--- src/rtl/rbmm_arbiter.sv ---
// rbmm_arbiter: round-robin front end sharing one fixed-latency row multiply unit between two requesters
module rbmm_arbiter #(
  parameter int W   = 16,
  parameter int LAT = 4
) (
  input  logic                  clk,
  input  logic                  rst,
  input  logic                  en,
  input  logic                  req0_v,
  input  logic [3:0][W-1:0]     req0_a,
  output logic                  req0_rdy,
  input  logic                  req1_v,
  input  logic [3:0][W-1:0]     req1_a,
  output logic                  req1_rdy,
  output logic [3:0][W-1:0]     mm_a,
  output logic                  mm_v,
  input  logic [3:0][2*W-1:0]   mm_out,
  input  logic                  mm_out_v,
  output logic                  rsp0_v,
  output logic                  rsp1_v,
  output logic [3:0][2*W-1:0]   rsp_data,
  output logic                  idle,
  output logic                  err
);
  // last holds the id granted most recently; its reset value 1 makes requester 0 win the first tie
  logic           last;
  logic           mm_id;
  logic [LAT-1:0] tag_v;
  logic [LAT-1:0] tag_id;
  logic           hit;
  logic           miss;
  // Grant: a lone valid requester wins, a tie goes to the one not granted last; nothing while in reset
  always_comb begin
    req0_rdy = rst && en && req0_v && (!req1_v || last);
    req1_rdy = rst && en && req1_v && (!req0_v || !last);
  end
  // The oldest tag sits in the top stage exactly when its result strobe is due
  always_comb begin
    hit  = mm_out_v && tag_v[LAT-1];
    miss = mm_out_v != tag_v[LAT-1];
    idle = !mm_v && !(|tag_v);
  end
  // Issue register, tag shift pipeline, response register and sticky error
  always_ff @(posedge clk or negedge rst) begin
    if (!rst) begin
      last     <= 1'b1;
      mm_v     <= 1'b0;
      mm_id    <= 1'b0;
      mm_a     <= '0;
      tag_v    <= '0;
      tag_id   <= '0;
      rsp0_v   <= 1'b0;
      rsp1_v   <= 1'b0;
      rsp_data <= '0;
      err      <= 1'b0;
    end else begin
      mm_v <= req0_rdy || req1_rdy;
      if (req0_rdy || req1_rdy) begin
        mm_a  <= req1_rdy ? req1_a : req0_a;
        mm_id <= req1_rdy;
        last  <= req1_rdy;
      end
      tag_v  <= (tag_v << 1) | LAT'(mm_v);
      tag_id <= (tag_id << 1) | LAT'(mm_id);
      rsp0_v <= hit && !tag_id[LAT-1];
      rsp1_v <= hit && tag_id[LAT-1];
      if (hit) rsp_data <= mm_out;
      if (miss) err <= 1'b1;
    end
  end
endmodule
--- config.mk ---
export PLATFORM = ihp-sg13g2
export DESIGN_NAME = rbmm_arbiter
export DESIGN_NICKNAME = d
export VERILOG_FILES = /design/src/rtl/rbmm_arbiter.sv
export SDC_FILE = /design/constraint.sdc
export NUM_CORES = 1
export LEC_CHECK = 0
export ABC_AREA = 1
export BUFFER_PORTS_ARGS = -buffer_cell sg13g2_buf_2
export CELL_PAD_IN_SITES_DETAIL_PLACEMENT = 1
export CELL_PAD_IN_SITES_GLOBAL_PLACEMENT = 1
export CORE_MARGIN = 20
export CORE_UTILIZATION = 37
export CTS_CLUSTER_DIAMETER = 100
export DETAILED_ROUTE_END_ITERATION = 6
export PLACE_DENSITY_LB_ADDON = 0.1
export RECOVER_POWER = 100
export SYNTH_ARGS = -nofsm -noshare
export SYNTH_HDL_FRONTEND = slang
export SYNTH_SLANG_ARGS = --single-unit
--- constraint.sdc ---
create_clock -name clk -period 1 [get_ports clk]
set_input_delay 0.2 -clock clk [delete_from_list [all_inputs] [get_ports clk]]
set_output_delay 0.2 -clock clk [all_outputs]
set_load 0.01 [all_outputs]
Yosys cells after proc, flatten, opt, wreduce, memory -nomap -nowiden
Index checks and enable logic that the tools add are counted.
Widths: inputs -> output; s select.
{"block": "totals", "reg_bits": 206, "in_bits": 262, "output_inout_bits": 199, "elab_cells": 39}
{"block": "op_classes", "eq_ne": 1, "muxes": 1, "bitwise_logic": 2, "reduce_logical": 19}
{"cell": "$mux 64", "count": 1}
{"cell": "$logic_and 1x1->1", "count": 9}
{"cell": "$or 4x1->4", "count": 2}
{"cell": "$logic_not 1->1", "count": 6}
{"cell": "$reduce_or 4->1", "count": 1}
{"cell": "$logic_or 1x1->1", "count": 3}
{"cell": "$ne 1x1->1", "count": 1}

Logic depth before layout (Yosys ltp)
Gate-level depths: netlist of run 1.
{"block": "depth", "word_depth": 4, "ltp_mapped": 9, "ltp_nobuf": 7}

Worst setup path after synthesis of run 1
No wires, ideal clock.
{"block": "synth_timing", "path_kind": "input port to flip-flop", "from": "input mm_out_v", "to": "register rsp_data[0] in the netlist's numbering", "setup_time_ps": 122, "arrival_ps": 744, "required_ps": 878, "path_slack_ps": 134, "cell_stages": 5, "path_buffers": 3, "cell_sequence": "nand2_1 buf_1 buf_2 buf_2 mux2_1"}
{"block": "synth_between", "elab_chain_cells": 1}
{"item": "from (decl)", "line": "18", "source": "input logic mm_out_v,"}
{"item": "$logic_and 1x1->1", "line": "39", "source": "hit = mm_out_v && tag_v[LAT-1];"}
{"item": "to (signal assigned)", "line": "67", "source": "if (hit) rsp_data <= mm_out;"}
{"item": "to (decl)", "line": "21", "source": "output logic [3:0][2*W-1:0] rsp_data,"}
Every way passes these cells.
A chain may end at the register's enable or synchronous reset.

Final worst setup path of run 1
{"block": "layout_timing", "from": "register last", "to": "output req0_rdy"}
{"block": "layout_between", "elab_chain_cells": 2}
{"item": "from (decl)", "line": "26", "source": "logic last;"}
{"item": "from (signal assigned)", "line": "61", "source": "last <= req1_rdy;"}
{"item": "$logic_or 1x1->1", "line": "34", "source": "req0_rdy = rst && en && req0_v && (!req1_v || last);"}
{"item": "$logic_and 1x1->1", "line": "34"}
{"item": "to (decl)", "line": "11", "source": "output logic req0_rdy,"}
Every way passes these cells.

==> results of run 1 <==
## synthesized netlist by cell type
library cell  count  area (um^2)
a21o_1            1         12.7
a21oi_1           1         9.07
buf_1            15          109
buf_2            27          245
buf_4            13          189
buf_8             3         70.8
dfrbpq_1        206        10100
inv_1             3         16.3
mux2_1          128         2320
nand2_1         260         1890
nand2_2           2         21.8
nand2b_1          1         9.07
nand3_1         128         1160
nand4_1           1         10.9
nor2_1            1         7.26
nor2b_1           1         9.07
nor2b_2           1         12.7
nor4_1            1         10.9
or2_1             1         9.07
xnor2_1           1         14.5
## per-layer routing
metal	global-route usage	wire (um)	vias to the layer above
Metal1	-	-	4054
Metal2	0.226	24600	3620
Metal3	0.174	23700	34
Metal4	0	250	0
Metal5	0	0	-
## flip-flops by register name, summed over array words and instances (netlist names)
register / cells
err: 1
last: 1
mm_a: 64
mm_id: 1
mm_v: 1
rsp0_v: 1
rsp1_v: 1
rsp_data: 128
tag_id: 4
tag_v: 4
## through the flow
step                      hold slack (ns)  std cells
after floorplan                     0.184        795
after global placement              0.185       1356
after detailed placement            0.185       1356
after CTS                          0.0690       1398
after global routing               0.0542       1404
final                              0.0959       1404
## cells in the final DEF, fill, tap and decap left out
cell / count
a21o_1: 1
a21oi_1: 1
buf_1: 281
buf_16: 43
buf_2: 287
buf_4: 10
buf_8: 44
dfrbpq_1: 205
dfrbpq_2: 1
inv_1: 2
inv_4: 2
inv_8: 1
mux2_1: 128
nand2_1: 218
nand2_2: 44
nand2b_1: 1
nand3_1: 128
nand4_1: 1
nor2_1: 1
nor2b_1: 1
nor2b_2: 1
nor4_2: 1
or2_1: 1
xnor2_1: 1
## final cells by class
cell class,count,area (um^2)
Clock buffer,33,1390
Clock inverter,2,10.9
Fill cell,2774,19000
Inverter,3,39.9
Multi-Input combinational cell,528,5660
Sequential cell,206,10100
Timing Repair Buffer,632,6390
## where the power goes
| group | internal (uW) | switching [uW] |
|---|---|---|
| clock network | 4410 | 2350 |
| logic | 2350 | 2370 |
| registers | 13900 | 679 |
## cells by family after synthesis
logic type,after synthesis,synth area share
AND/OR/NAND/NOR,397,0.194
flip-flops,206,0.622
multiplexers,128,0.143
buffers and inverters,61,0.0388
AO/OA/AOI/OAI,2,0.00134
XOR/XNOR,1,0.000895
## worst max-delay path: cells and delay by family (launching register included)
family,cells,cell delay (ns)
buf+inv,3,0.23
flops,1,0.21
simple gates,2,0.17
## worst max path at each step
stage                  start          end  slack, ns  depth (start not counted)
floorplan           mm_out_v  rsp_data[0]       0.13                          5
global placement         rst     mm_a[36]      -0.16                         11
detailed placement       rst     mm_a[61]      -0.21                          7
CTS                     last     req0_rdy      -0.12                          5
global route            last     req0_rdy      -0.19                          5
finish                  last     req0_rdy      -0.12                          5
## repair_timing
item / in CTS / in global routing
hold buffers: 0 / 0
gates resized for setup: 57 / 52
setup buffers: 7 / 7
setup endpoints to repair: 64 / 76
pin swaps: 2 / 3
==> results_dict.tcl, run 1 <==
set metrics [dict create \
    cts-root-buf "buf_8" \
    final.min_clock_period_ns 1.12 \
    synth.net_count 1057 \
    area_growth_pct 45.4 \
    worstMarginPinSlew_ns 0.266 \
    layout.nets 1664 \
    die_h_um 249 \
    postLayoutCoreUtil 0.553 \
    rr_endpoint "mm_a[30]" \
    synth_seq_cells 206 \
    start_util 0.381 \
    period_share 1.12 \
    cts_buffers 31 \
    cp.arrival_ns 0.92 \
    slew_viol_final 0 \
    fin_setup_tns_ns -4.43 \
    synth_cell_type_count 20 \
    vdd_drop_max_v 0.0186 \
    slowest_stage "dfrbpq_2" \
    cts_tree "built" \
    clk_latency_ns 0.30 \
    r2r_start "last" \
    yosys_warnings 1 \
    startpoint_type "flop" \
    worstPathRequired_ns 0.80 \
    hp-class "in2reg" \
    slew_headroom 0.894 \
    gr-total-overflow 0 \
    dp_hpwl_um 40200 \
    path_clk_slew_ns 0.03 \
    wl_per_cell_um 34.5 \
    die_w_um 249 \
    cap_violations 0 \
    vias 7708 \
    worstHoldEndpoint "rsp_data[75]" \
    min_path_cells 2 \
    antenna_found_initial 0 \
    drv_fanout 0 \
    cts.sinks 206 \
    gp_congestion 0.610 \
    setup_ws_ns -0.117 \
    wl_um 48500 \
    seq_area_frac_synth 0.622 \
    hold_viol_final 0 \
    crit_fanout 2 \
    vias_per_cell 5.49 \
    fin_area_um2 23600 \
    grt_pass1_wl_um 68600 \
    power_leakage_uw 1.25 \
    num_io_pins 461 \
    r2r_setup_slack_ns -0.10 \
    drc 0 \
    clockBufferDepth 3 \
    row_count 54 \
    crit_path_max_incr_delay_ns 0.21 \
    place_ws_ns -0.210 \
    setup_viol 65 \
    crit_path_end_kind "output pin" \
    crit_chain "nand2_2 -> nand4_1 -> buf_4 -> inv_4 -> buf_8" \
    rsz0062_at_grt "true" \
    clock.fmax_mhz 895 \
    synthCells 795 \
    diodes 0 \
    syn-cell-area_um2 16200 \
    h-tree-depth 2 \
    violations "setup timing" \
    rr_worst_depth 9 \
    grt_max_degree 9 \
    dpl_cell_area_um2 21700 \
    antenna_left 0 \
    io_buffers 460 \
    status "finished with violations" \
    finClkSkew_ns 0.0105 \
    first_pass_iters 4 \
    power_uw 26100 \
    final_layout_size_suffix_gt1_frac 0.309 \
    holdCritStartpoint "mm_out[75]" \
    fp.dieArea_um2 62200 \
    p_per_area_nw_per_um2 1110 \
    grt_pass1_vias 8699 \
    path_class "reg2out" \
    coreArea_um2 42600 \
    grt_usage 0.0989 \
    drtIter0Drc 259 \
    tapcell.inserted 0 \
    syn_avg_cell_area_um2 20.4 \
]
No activity file was read; power rests on OpenSTA's default activity.
==> run 2: changes to the inputs <==
- TNS_END_PERCENT: not set -> 5
==> run 2 against run 1 <==
Against the previous run:
- critical path type unchanged
- non-clock buffer count down 6
- sequential power about the same
- critical endpoint unchanged
- global-route usage down 0.054 points
- hold slack worse by 0.0014 ns
- sequential share of layout area up 0.70 points
- the run still ends with setup timing unresolved
- largest power group unchanged
- routed wire length down 0.69%
==> results_dict.tcl, run 2 (same netlist as run 1, synthesis figures left out) <==
set metrics [dict create \
    cap_violations 0 \
    cts_tree "built" \
    final_layout_size_suffix_gt1_frac 0.304 \
    grt_pass1_vias 8689 \
    io_buffers 460 \
    violations "setup timing" \
    setup_viol 115 \
    status "finished with violations" \
    antenna_found_initial 0 \
    drtIter0Drc 257 \
    dp.cells 1356 \
    clock.fmax_mhz 902 \
    drv_fanout 0 \
    die_w_um 249 \
    final.min_clock_period_ns 1.11 \
    path_clk_slew_ns 0.03 \
    cts_hold_buf 0 \
    rsz0062_at_grt "true" \
    grt_max_degree 9 \
    crit_fanout 2 \
    dp_hpwl_um 40200 \
    wl_um 48100 \
    r2r_setup_slack_ns -0.09 \
    multi_input_area_um2 5640 \
    clk_latency_ns 0.30 \
    slew_viol_final 0 \
    slowest_stage "dfrbpq_2" \
    grt_pass1_wl_um 68200 \
    crit_buf_inv 3 \
    wl_per_cell_um 34.4 \
    layout.nets 1658 \
    crit_chain "nand2_2 -> nand4_1 -> buf_4 -> inv_4 -> buf_8" \
    vias_per_cell 5.50 \
    cts_buffers 31 \
    clockBufferDepth 3 \
    setup_ws_ns -0.109 \
    instances_no_fill 1398 \
    grt_usage 0.0983 \
    crit_path_end_kind "output pin" \
    hold_viol_final 0 \
    cts-root-buf "buf_8" \
    first_pass_iters 4 \
    min_path_cells 2 \
    vias 7691 \
    vdd_drop_max_v 0.0186 \
    start_util 0.381 \
    crit_path_max_incr_delay_ns 0.20 \
    period_share 1.11 \
    gr-total-overflow 0 \
    p_per_area_nw_per_um2 1120 \
    power_leakage_uw 1.27 \
    hp-class "in2reg" \
    fillCellCount 2795 \
    num_io_pins 461 \
    largest_register_ffs 128 \
    worstMarginPinSlew_ns 0.267 \
    rr_endpoint "mm_a[37]" \
    r2r_start "last" \
    row_count 54 \
    path_class "reg2out" \
    diodes 0 \
    worstPathRequired_ns 0.80 \
    cpLargestDelayFamily "buffers and inverters" \
    finClkSkew_ns 0.0109 \
    gp_congestion 0.610 \
    antenna_left 0 \
    area_growth_pct 43.1 \
    top_regs "rsp_data x128, mm_a x64" \
    rr_worst_depth 9 \
    final_common_cell "buf_2" \
    postLayoutCoreUtil 0.544 \
    fp.dieArea_um2 62200 \
    drc 0 \
    register_area_um2 10100 \
    layout_common_cells "buf_2 (287), buf_1 (277), nand2_1 (225)" \
    startpoint_type "flop" \
    die_h_um 249 \
    cts.sinks 206 \
    holdCritStartpoint "mm_out[75]" \
    h-tree-depth 2 \
    top_register "rsp_data" \
    cp.arrival_ns 0.91 \
    worstHoldEndpoint "rsp_data[75]" \
    slew_headroom 0.893 \
    tapcell.inserted 0 \
    coreArea_um2 42600 \
]
[run 2: changes by cell type in the layout (fill, tap and decap cells not counted), sizes merged]
cell	previous run	this run
buf	665	659
[run 2: metal layers]
metal,vias to the layer above,wire length (um),GRT usage
Metal1,4031,-,-
Metal2,3609,23800,0.224
Metal3,51,23700,0.174
Metal4,0,687,0
Metal5,-,0,0
[run 2: timing repair]
action,4_1_cts,5_1_grt
hold endpoints to repair,0,0
gates resized for setup,31,50
setup buffers,4,3
pin swaps,1,5
endpoints found under the setup margin,64,66
[run 2: how the worst max path moves through the flow]
| stage | start | to | slack [ns] | cells past startpoint |
|---|---|---|---|---|
| 2_1_floorplan | mm_out_v | rsp_data[0] | 0.13 | 5 |
| 3_3_place_gp | rst | mm_a[36] | -0.16 | 11 |
| 3_5_place_dp | rst | mm_a[61] | -0.21 | 7 |
| 4_1_cts | last | req0_rdy | -0.12 | 5 |
| 5_1_grt | last | req1_rdy | -0.17 | 6 |
| 6_report | last | req0_rdy | -0.11 | 5 |
[run 2: stage by stage]
step	total power, uW	setup WS [ns]	hold slack [ns]	area, um^2	TNS [ns]
detailed placement	19700	-0.210	0.185	21700	-20.02
finish	26000	-0.109	0.0945	23200	-4.75
global route	27000	-0.167	0.0541	23200	-14.69
global placement	19600	-0.158	0.185	21700	-13.80
floorplan	16500	0.134	0.184	16200	0
CTS	26600	-0.125	0.0690	23300	-1.11
[run 2: report_power, final]
group / internal [uW] / switching (uW) / total, uW
logic: 2270 / 2350 / 4630
clock network: 4410 / 2350 / 6760
registers: 13900 / 679 / 14600
total: 20600 / 5380 / 26000
[run 2: cell type report]
type	instances	area share
timing repair buffer	626	0.261
multi-input combinational	528	0.243
sequential	206	0.435
inverter	3	0.00109
clock buffer	33	0.0598
clock inverter	2	0.000469
==> run 3: changes to the inputs <==
- SETUP_SLACK_MARGIN: not set -> 0.4
==> run 3 against run 2 <==
Against the previous run:
- the flow still finishes with violations (setup timing)
- sequential share of layout area is 3.8 points lower
- combinational power is 36% higher
- setup slack worse by 0.038 ns
- hold slack hardly changed
- die area stayed put
- final cell count is 0.21% lower
- clock skew is 0.0013 ns lower
- register-to-register slack hardly changed
- fmax is 3.4% lower
- design area is 9.6% higher
- via count is 1.8% higher
- critical path depth is 2 higher
- critical path type unchanged
- critical endpoint unchanged
==> results_dict.tcl, run 3 (same netlist as run 1, synthesis figures left out) <==
set metrics [dict create \
    seqPwrFrac 0.532 \
    dp.cells 1351 \
    cp.arrival_ns 0.95 \
    instances_no_fill 1395 \
    drc 0 \
    finClkSkew_ns 0.00957 \
    violations "setup timing" \
    grt_max_degree 9 \
    gr-total-overflow 0 \
    multi_input_area_um2 5580 \
    gp_congestion 0.609 \
    grt_pass1_vias 8741 \
    hold_viol_final 0 \
    path_clk_slew_ns 0.03 \
    h-tree-depth 2 \
    crit_path_end_kind "output pin" \
    rsz0062_at_grt "true" \
    antenna_found_initial 0 \
    top_register "rsp_data" \
    vias_per_cell 5.61 \
    p_int_uw 22300 \
    largest_register_ffs 128 \
    io_buffers 460 \
    cts.sinks 206 \
    pwr-share-clk 0.243 \
    vias 7826 \
    cts-root-buf "buf_8" \
    setup_ws_ns -0.147 \
    slew_viol_final 0 \
    path_class "reg2out" \
    area_growth_pct 56.8 \
    drv_fanout 0 \
    wl_per_cell_um 36.9 \
    worstPathRequired_ns 0.80 \
    antenna_left 0 \
    slew_headroom 0.857 \
    start_util 0.381 \
    power_uw 28000 \
    p_comb_frac 0.225 \
    final_common_cell "buf_2" \
    worstMarginPinSlew_ns 0.359 \
    diodes 0 \
    startpoint_type "flop" \
    vdd_drop_max_v 0.0264 \
    fp.dieArea_um2 62200 \
    clock.fmax_mhz 872 \
    tapcell.inserted 0 \
    cts_buffers 31 \
    setup_viol 184 \
    clk_latency_ns 0.30 \
    place_ws_ns -0.219 \
    period_share 1.15 \
    die_w_um 249 \
    dp_hpwl_um 40400 \
    p_per_area_nw_per_um2 1100 \
    fillCellCount 2605 \
    clockBufferDepth 3 \
    drtIter0Drc 337 \
    first_pass_iters 4 \
    hold_slack_ns 0.0945 \
    row_count 54 \
    status "finished with violations" \
    p_sw_frac 0.206 \
    layout_common_cells "buf_2 (292), nand2_1 (242), dfrbpq_1 (201)" \
    fin_setup_tns_ns -10.46 \
    power_leakage_uw 1.21 \
    cap_violations 0 \
    top_regs "rsp_data x128, mm_a x64" \
    die_h_um 249 \
    wl_um 51400 \
    register_area_um2 10100 \
    crit_fanout 2 \
    power_switching_uw 5760 \
    wl_metal4_um 464 \
    wl_metal3_um 23100 \
    final_layout_size_suffix_gt1_frac 0.384 \
    hp-class "in2reg" \
    metal2_length_um 27900 \
    coreArea_um2 42600 \
    final.min_clock_period_ns 1.15 \
    cts_tree "built" \
    num_io_pins 461 \
    grt_pass1_wl_um 70500 \
    layout.nets 1656 \
    grt_usage 0.102 \
]
-- run 3: routing by layer --
metal / track usage / up-vias / part of all wire
Metal1: - / 4031 / -
Metal4: 0 / 0 / 0.0090
Metal5: 0 / - / 0
Metal2: 0.249 / 3737 / 0.54
Metal3: 0.166 / 58 / 0.45
-- run 3: worst max-delay path, stage by stage (launching register included) --
cell and delay [ns]:
dfrbpq_2 0.19, buf_1 0.07, nand2_1 0.03, nand4_1 0.08, buf_2 0.11, buf_8 0.08, inv_4 0.03, buf_8 0.06
-- run 3: timing repair --
action                                  in CTS  in global routing
setup buffers                                8                  2
pin swaps                                    1                 16
hold buffers                                 0                  0
endpoints found under the setup margin     547                508
resized for setup                          201                187
-- run 3: final cells by class --
| class | instances | area share |
|---|---|---|
| clock inverters | 1 | 0.000285 |
| clock buffers | 33 | 0.0546 |
| repair buffers | 624 | 0.328 |
| flip-flops and latches | 206 | 0.397 |
| inverters | 3 | 0.00114 |
| multi-input cells | 528 | 0.219 |
-- run 3: through the flow --
stage / cell area [um^2] / utilization
floorplan: 16500 / -
global placement: 21500 / 0.505
detailed placement: 21500 / 0.505
CTS: 24800 / 0.581
global route: 25400 / 0.597
finish: 25400 / 0.597
-- run 3: power groups by stage --
stage	registers, uW	logic, uW	clock network [uW]
4_1_cts	14800	5650	6880
5_1_grt	15100	6720	7200
3_5_place_dp	14700	4880	0
3_3_place_gp	14700	4850	0
6_report	14900	6310	6820
2_1_floorplan	15000	1570	0
-- run 3: worst paths after layout --
check	from	end	slack [ns]	cells past startpoint
setup / recovery	last	req0_rdy	-0.15	7
hold / removal	mm_out[60]	rsp_data[60]	0.09	2
setup reg to reg	last	mm_a[30]	-0.10	11
hold reg to reg	tag_id[0]	tag_id[1]	0.19	0
max in group asynchronous	rst	rsp_data[34]	0.01	6
min in group asynchronous	rst	rsp_data[121]	0.51	4
